### config.mk
export PLATFORM = ihp-sg13g2
export DESIGN_NAME = seg8_4
export DESIGN_NICKNAME = d
export VERILOG_FILES = /design/src/rtl/seg8_4.sv
export SDC_FILE = /design/constraint.sdc
export NUM_CORES = 1
export LEC_CHECK = 0
export BUFFER_PORTS_ARGS = -buffer_cell sg13g2_buf_1
export CAP_MARGIN = 20
export CELL_PAD_IN_SITES_DETAIL_PLACEMENT = 1
export CELL_PAD_IN_SITES_GLOBAL_PLACEMENT = 2
export CORE_MARGIN = 25
export CORE_UTILIZATION = 33
export DETAILED_ROUTE_END_ITERATION = 8
export GPL_TIMING_DRIVEN = 0
export PLACE_DENSITY = 0.8
export SYNTH_ARGS = -nofsm -noshare
export SYNTH_HDL_FRONTEND = slang
export SYNTH_SLANG_ARGS = --single-unit
### constraint.sdc
create_clock -name clk -period 1.75 [get_ports clk]
set_input_delay 0.175 -clock clk [delete_from_list [all_inputs] [get_ports clk]]
set_output_delay 0.175 -clock clk [all_outputs]
set_load 0.005 [all_outputs]
### src/rtl/seg8_4.sv
// rtl/seg8_4.sv - four-digit multiplexed seven-segment hex driver, registered sel/seg outputs.
// Optional leading-zero blanking is enabled by defining SEG8_4_BLANK_EN.
module seg8_4 #(
  parameter int unsigned SCAN_DIV = 1
) (
  input  logic        clk,
  input  logic        rst,
  input  logic [15:0] number,
  input  logic [3:0]  dot,
  output logic [3:0]  sel,
  output logic [7:0]  seg
);

  localparam int unsigned CW = (SCAN_DIV > 1) ? $clog2(SCAN_DIV) : 1;
  localparam logic [CW-1:0] CNT_MAX = CW'(SCAN_DIV - 1);

  logic [1:0]    idx_q, idx_d;
  logic [CW-1:0] cnt_q, cnt_d;
  logic          run_q;
  logic [3:0]    sel_q, sel_d;
  logic [7:0]    seg_q, seg_d;
  logic [3:0]    nib;
  logic [6:0]    pat;
  logic          blank;

  // run_q holds the scan on digit0 for the first edge after reset
  always_comb begin
    idx_d = idx_q;
    cnt_d = cnt_q;
    if (!run_q) begin
      idx_d = 2'd0;
      cnt_d = '0;
    end else if (cnt_q == CNT_MAX) begin
      idx_d = idx_q + 2'd1;
      cnt_d = '0;
    end else begin
      cnt_d = cnt_q + CW'(1);
    end
  end

  always_comb begin
    nib = 4'h0;
    case (idx_d)
      2'd0: nib = number[3:0];
      2'd1: nib = number[7:4];
      2'd2: nib = number[11:8];
      2'd3: nib = number[15:12];
      default: nib = 4'h0;
    endcase
  end

  always_comb begin
    pat = 7'h00;
    case (nib)
      4'h0: pat = 7'h3F;
      4'h1: pat = 7'h06;
      4'h2: pat = 7'h5B;
      4'h3: pat = 7'h4F;
      4'h4: pat = 7'h66;
      4'h5: pat = 7'h6D;
      4'h6: pat = 7'h7D;
      4'h7: pat = 7'h07;
      4'h8: pat = 7'h7F;
      4'h9: pat = 7'h6F;
      4'hA: pat = 7'h77;
      4'hB: pat = 7'h7C;
      4'hC: pat = 7'h39;
      4'hD: pat = 7'h5E;
      4'hE: pat = 7'h79;
      4'hF: pat = 7'h71;
      default: pat = 7'h00;
    endcase
  end

  always_comb begin
    blank = 1'b0;
`ifdef SEG8_4_BLANK_EN
    // a digit is blank only if it and every digit to its left are zero
    case (idx_d)
      2'd1: blank = (number[15:4] == 12'h000);
      2'd2: blank = (number[15:8] == 8'h00);
      2'd3: blank = (number[15:12] == 4'h0);
      default: blank = 1'b0;
    endcase
`else
    blank = 1'b0;
`endif
  end

  always_comb begin
    sel_d = ~(4'b0001 << idx_d);
    seg_d = {~dot[idx_d], blank ? 7'h7F : ~pat};
  end

  always_ff @(posedge clk) begin
    if (rst) begin
      idx_q <= 2'd0;
      cnt_q <= '0;
      run_q <= 1'b0;
      sel_q <= 4'hF;
      seg_q <= 8'hFF;
    end else begin
      idx_q <= idx_d;
      cnt_q <= cnt_d;
      run_q <= 1'b1;
      sel_q <= sel_d;
      seg_q <= seg_d;
    end
  end

  assign sel = sel_q;
  assign seg = seg_q;

endmodule

Yosys cells after proc, flatten, opt, wreduce, memory -nomap -nowiden
Memories as Yosys holds them, arrays and structs flattened.
Cells that the tools add are included.

storage, ports and cells
  word-level logic and storage cells = 26
  memories = 1
  register bits = 16
  output and inout bits = 12
  input bits = 22
  memory bits (read-only) = 112

operators by class
  mux-type cells = 6
  equality and inequality tests = 3
  reductions and logical operators = 2
  shift-type cells = 1
  bitwise operators = 5
  $add $sub $neg = 2
  magnitude comparators = 1

memories
  memory           words  width  read ports  clocked after memory_dff  wr ports  RTL line  source
  (no name shown)  16     7      1           0                         0         54        case (nib)

operators with widths
  operator                                                     number
  one-hot mux 4 bit (4 select lines)                           1
  inverter 7 bit                                               1
  equality test 2 bit (second input constant)                  2
  2-to-1 mux 2 bit                                             2
  inverter 4 bit                                               1
  left shift 1 x 2 -> 4 bit (first input constant)             1
  less-than comparator 2 x 3 -> 1 bit (second input constant)  1
  inverter 1 bit                                               3
  OR reduction 3 bit                                           1
  adder 2 x 1 -> 2 bit (second input constant)                 1
  binary-select mux 1 bit (select 2 bit)                       1
  equality test 2 x 1 -> 1 bit (second input constant)         1
  logical NOT 2 bit                                            1
  2-to-1 mux 1 bit                                             2
  adder 1 bit (second input constant)                          1

Depth between registers and ports, before layout
Gate-level depths: netlist of run 1.
An unclocked memory read counts as a cell.

  word-level depth = 7
  mapped depth = 9
  gate-level depth less buffers = 6

Worst setup path after synthesis of run 1
Ideal clock, no wire load.

  kind = register to register
  start = register idx_q[1]
  end = register seg_q[0] (netlist: seg[0])
  period minus slack after synthesis = 1.277 ns
  cell stages (with the launch flop) = 8
  data arrival time = 1.153 ns
  slack = 0.473 ns
  setup time = 0.124 ns
  path buffers = 1
  cells stage by stage = dfrbpq_1 -> buf_8 -> mux2_1 -> and3_1 -> nor4_2 -> nor2b_2 -> a21o_1 -> nand3b_1

between the ends
  longest elaborated chain between the ends = 7
  elaborated cells between the ends (all ways) = 10
  classes of those cells = 1 x add/sub; 3 x eq/ne; 3 x mux; 1 x bitwise; 1 x reduce/logical; 1 x memory

ends and longest elaborated chain
  item                                               RTL line  source
  from (decl)                                        17        logic [1:0] idx_q, idx_d;
  from (signal assigned)                             103       idx_q <= idx_d;
  adder 2 x 1 -> 2 bit                               34        idx_d = idx_q + 2'd1;
  2-to-1 mux 2 bit *                                 33        end else if (cnt_q == CNT_MAX) begin
  2-to-1 mux 2 bit *                                 30        if (!run_q) begin
  equality test 2 bit, or another cell as far along  43        case (idx_d)
  one-hot mux 4 bit (4 select lines) *               43
  memory read (16 x 7 bit) *                         n/a
  inverter 7 bit *                                   92        seg_d = {~dot[idx_d], blank ? 7'h7F : ~pat};
  to (signal assigned)                               107       seg_q <= seg_d;
  to (decl)                                          21        logic [7:0] seg_q, seg_d;

Every way passes the cells marked *; elsewhere a longest branch is shown, timed or not.
A chain may end at the register's enable or synchronous reset.

Final worst setup path of run 1
Ends and elaborated chain as after synthesis.

==> results.ini, run 1 <==
[critical_path]
critPathRequiredTime_ns=1.81
end_kind=register
cp_cell_sequence=buf_8, buf_8, buf_1, nand3b_1, a21oi_1, nor4_2, buf_1, nor2b_2, a21o_1, nand3b_1
worstPathMaxFanout=8
startpoint_type=register
crit_family=simple AND/OR/NAND/NOR gates
critical-path-max-stage-delay_ns=0.21
cp.arrival_ns=1.67
worstSetupPathType=reg2reg
slowest_stage=nor2b_2
critPathBufInv=4

[sta]
fin_skew_ns=0.00424
drv_slew=0
min_period_over_period_pct=91.9
setup_viol=0
fin_crit_ns=1.61
finalSetupTns_ns=0
fmax_ghz=0.622
hold_violations=0
max-slew-margin-rel_pct=85.7
worstMarginPinSlew_ns=0.360
rsz0062_at_grt=false
drv_fanout=0

[cells_and_area]
antenna_cells=0
area_growth_pct=24.6
fill_cells=405
drive_gt1_share_pct=8.47
fin_nets=201

[clock_network]
cts_buffers=5
clk_path_buf_depth=2
cts-root-buf=buf_4
clk_pin_slew_ns=0.04
ctsResizeCount=0
clock_sinks=16
cts_hold_buf=0
htree_levels=2
clock_latency_ns=0.18
cts_tree=built
postCtsSetupBuffers=0

[detailed_routing]
via_per_inst=5.28
drt_iter0_drc=23
wl_um=4310
dr_wl_metal3_um=1840
post_drt_wl_per_cell_um=24.4
ant_nets=0
drc_errors=0
dr_total_vias=934
dr.pass1.iters=4
dr_wl_metal4_um=53
wl_metal2_um=2410

[power]
internal_power_w=0.000677
p_total_w=0.000844
p_switching_w=0.000167
power_density_nw_per_um2=359
power_leakage_nw=180
comb_power_share_pct=16.9
switching_share_pct=19.8
ir_drop_mv=2.09
power_frac_seq_pct=60.6
clkPwrFrac_pct=22.6

[floorplan]
io_pins=34
die_height_um=126
die_width_um=126
initial_core_util_pct=35.1
rows=19
design.core.area_um2=5380
taps=0
dieArea_um2=15800

[global_routing]
grt_usage_pct=3.92
grt_pass1_vias=1042
grt_pass1_wl_um=6740
grt_antenna_before_repair=0
grt_max_degree=9
grt_overflow_total=0

[yosys]
synthDistinctLibCells=26
synth_top_area_share_pct=41.5
synthCells=118
synth_top_area_cell=dfrbpq_1
synth.most_common_cell=dfrbpq_1
ys_warn_count=1
ys_ff_latch=16
yosysSeqAreaShare_pct=41.5
syn_area_um2=1890
yosys-top-cells-count=dfrbpq_1, a21oi_1, nand2_1, nand2b_1, mux2_1
synth_flop_cell=dfrbpq_1
syn-mean-instance-area_um2=16.0
netlist_top_cells_area=dfrbpq_1, mux2_1, a21oi_1

[placed_design]
port_buffers=33
dp_hpwl_um=3660
routabilityCongestion=0.502

[min_path]
holdCritPathClass=in2reg

[job]
drv_cap=0

[run_status]
status=completed

-- placed cells by master (no fill, tap or decap), drive strengths merged --
cell type  instances
nor2               4
a21oi             12
nand4              1
buf               50
xnor2              3
inv                3
tielo              1
o21ai              5
a22oi              1
dfrbpq            16
nor2b              8
and3               4
nand3b             5
and2               2
nand2             12
a21o               3
nor3               1
nor4               4
tiehi             16
nand3              6
nand2b            12
mux2               8
-- logic make-up after synthesis --
kind of cell              synth area share, %
AOI/OAI and AO/OA                        10.8
xor gates and xnor gates                 2.31
buffers and inverters                    5.48
DFF                                      41.5
muxes                                    7.69
other                                   0.769
and+or+nand+nor                          31.5
-- power by group through the flow --
stage / Clock, W / Combinational, W / Sequential [W]
2_1_floorplan: 0 / 0.0000905 / 0.000517
3_3_place_gp: 0 / 0.000136 / 0.000515
3_5_place_dp: 0 / 0.000144 / 0.000516
4_1_cts: 0.000199 / 0.000144 / 0.000511
5_1_grt: 0.000212 / 0.000161 / 0.000512
6_report: 0.000191 / 0.000142 / 0.000511
-- final cells by class --
type	instances	area, um^2	area share [%]
multi-input cells	91	987	41.9
plain buffers	6	87.1	3.70
inverters	3	16.3	0.694
flip-flops and latches	16	784	33.3
repair buffers	39	283	12.0
tie cells	17	123	5.24
clock buffers	5	72.6	3.08
-- through the flow --
stage          instance area, um^2  utilization, %  instances  setup slack [ns]  hold WS (ns)
2_1_floorplan                 2000               -        133             0.473         0.240
6_report                      2350            43.8        177             0.142         0.262
3_3_place_gp                  2240            41.6        166             0.298         0.400
4_1_cts                       2350            43.8        177             0.137         0.264
5_1_grt                       2350            43.8        177           0.00721         0.278
3_5_place_dp                  2280            42.4        172             0.161         0.400
-- sequential cells by signal, indices dropped and copies added, names as in the netlist --
| register | cells |
|---|---|
| cnt_q | 1 |
| sel | 4 |
| seg | 8 |
| run_q | 1 |
| idx_q | 2 |
-- routing by layer --
| metal | vias to the layer above | share of wire, % | GRT usage, % |
|---|---|---|---|
| Metal1 | 520 | - | - |
| Metal2 | 402 | 56 | 9.89 |
| Metal3 | 12 | 43 | 6.22 |
| Metal4 | 0 | 1.2 | 0 |
| Metal5 | - | 0 | 0 |
-- path summary, 6_finish.rpt --
| path | start | endpoint | slack, ns | cells past startpoint |
|---|---|---|---|---|
| max | idx_q[1] | seg[0] | 0.14 | 10 |
| min | rst | idx_q[0] | 0.26 | 2 |
| max reg2reg | idx_q[1] | seg[0] | 0.14 | 10 |
| min reg2reg | run_q | sel[0] | 0.47 | 3 |
Note: power is estimated with default switching activity, not from simulation.
==> run 2, diff against run 1 <==
Settings changed: GPL_TIMING_DRIVEN 0 to default, PLACE_DENSITY 0.8 to 0.76.
==> run 2 against run 1 <==
Sequential power barely moved. Total power fell by 0.98%. Largest power group unchanged. Die area did not move. Clock power fell by 2%. Sequential share of layout area rose by 1.1 points. Utilization fell by 1.5 points. Setup slack improved by 0.078 ns. Critical path depth fell by 3. Highest routed layer is now Metal5. Hold slack improved by 0.0056 ns.
==> results.ini, run 2 (same netlist as run 1, synthesis figures left out) <==
[run_status]
status=completed

[critical_path]
critPathRequiredTime_ns=1.81  ; about the same
cp.arrival_ns=1.59  ; -0.08 ns
startpoint_type=register
worstPathMaxFanout=8  ; unchanged
r2r_slack_ns=0.22  ; +0.08 ns
worstSetupPathType=reg2reg
end_kind=register

[min_path]
holdCritPathClass=in2reg

[detailed_routing]
dr_wl_metal4_um=99  ; +87%
via_per_inst=5.58  ; +5.8%
ant_nets=0  ; unchanged
drt_iter0_drc=60  ; +160%
wl_um=4110  ; -4.7%
dr_wl_metal3_um=1790  ; -3.2%
drc_errors=0  ; unchanged
dr.pass1.iters=4  ; unchanged
wl_metal2_um=2220  ; -8.0%
post_drt_wl_per_cell_um=23.9  ; -1.9%
dr_total_vias=960  ; +2.8%

[global_routing]
grt_pass1_vias=1014  ; -2.7%
grt_overflow_total=0  ; unchanged
grt_antenna_before_repair=0  ; unchanged
grt_usage_pct=3.76  ; -0.17 points
grt_pass1_wl_um=6420  ; -4.8%
grt_max_degree=9  ; unchanged

[power]
power_leakage_nw=185  ; +2.9%
power_density_nw_per_um2=367  ; +2.4%
ir_drop_mv=1.45  ; -30%

[cells_and_area]
final_cell_mix=buf_1, dfrbpq_1, tiehi
antenna_cells=0  ; unchanged
final_util_pct=42.3  ; -1.5 points
design_area_um2=2280  ; -3.3%
drive_gt1_share_pct=6.40  ; -2.1 points
fin_nets=196  ; -2.5%
largest_reg_flops=8  ; unchanged
area_growth_pct=20.5
final_common_cell=buf_1

[floorplan]
io_pins=34  ; unchanged
die_height_um=126  ; unchanged
taps=0  ; unchanged
rows=19  ; unchanged
dieArea_um2=15800  ; unchanged
die_width_um=126  ; unchanged
initial_core_util_pct=35.1  ; unchanged
design.core.area_um2=5380  ; unchanged

[sta]
fin_skew_ns=0.00596  ; +0.00171 ns
fmax_ghz=0.654  ; +5.1%
hold_violations=0  ; unchanged
max-slew-margin-rel_pct=84.9  ; -0.77 points
rsz0062_at_grt=false
finalSetupTns_ns=0  ; unchanged
worstMarginPinSlew_ns=0.379  ; +0.0193 ns
setup_slack_ns=0.221  ; +0.0784 ns
min_period_over_period_pct=87.4  ; -4.5 points
setup_viol=0  ; unchanged
drv_slew=0  ; unchanged
fin_crit_ns=1.53  ; -0.0784 ns
drv_fanout=0  ; unchanged

[clock_network]
ctsResizeCount=0  ; unchanged
clk_path_buf_depth=2  ; unchanged
cts_hold_buf=0  ; unchanged
cts-root-buf=buf_4
clock_latency_ns=0.18  ; about the same
clock_sinks=16  ; unchanged
clk_pin_slew_ns=0.04  ; about the same
postCtsSetupBuffers=0  ; unchanged
cts_tree=built
htree_levels=2  ; unchanged
cts_buffers=5  ; unchanged

[placed_design]
dp_hpwl_um=3510  ; -4.0%
dpl_cell_area_um2=2200  ; -3.4%
port_buffers=33  ; unchanged
pre_cts_ws_ns=0.244  ; +0.0824 ns
routabilityCongestion=0.502  ; about the same

[job]
drv_cap=0  ; unchanged

==> run 2: cell types whose count changed in the layout (fill, tap and decap cells not counted), sizes merged <==
cell | before | now
buf | 50 | 45
==> run 2: metal layers <==
layer | share of wire, % | global-route usage, % | up-vias
Metal5 | 0.097 | 0 | -
Metal4 | 2.4 | 0 | 2
Metal3 | 43 | 6.02 | 18
Metal2 | 54 | 9.39 | 427
Metal1 | - | - | 513
==> run 2: worst paths after layout <==
check,endpoint,startpoint,cells after the start
setup / recovery,seg[5],idx_q[1],7
hold / removal,idx_q[0],rst,2
setup reg to reg,seg[5],idx_q[1],7
hold reg to reg,sel[0],run_q,2
==> run 2: worst max-delay path, stage by stage, from the launching register on <==
cell and delay [ns]:
dfrbpq_1 0.27, buf_1 0.21, nand3b_1 0.12, a21oi_1 0.09
nor4_2 0.32, nor2b_2 0.14, o21ai_1 0.13, a21o_1 0.13
==> run 2: power by group <==
group	internal (W)	switching, W	total, W
Sequential	0.000507	0.00000580	0.000513
Combinational	0.0000622	0.0000738	0.000136
Clock	0.000104	0.0000823	0.000187
Total	0.000674	0.000162	0.000836
==> run 2: through the flow <==
step,hold slack (ns),power [W],std cells
global route,0.282,0.000885,172
global placement,0.400,0.000652,167
finish,0.267,0.000836,172
detailed placement,0.400,0.000656,167
floorplan,0.240,0.000607,133
CTS,0.262,0.000847,172
==> run 2: layout make-up <==
class / instances / area (um^2)
tie cells: 17 / 123
clock buffers: 5 / 72.6
multi-input cells: 91 / 987
fillers: 404 / 3100
inverters: 3 / 16.3
flip-flops and latches: 16 / 784
repair buffers: 40 / 292
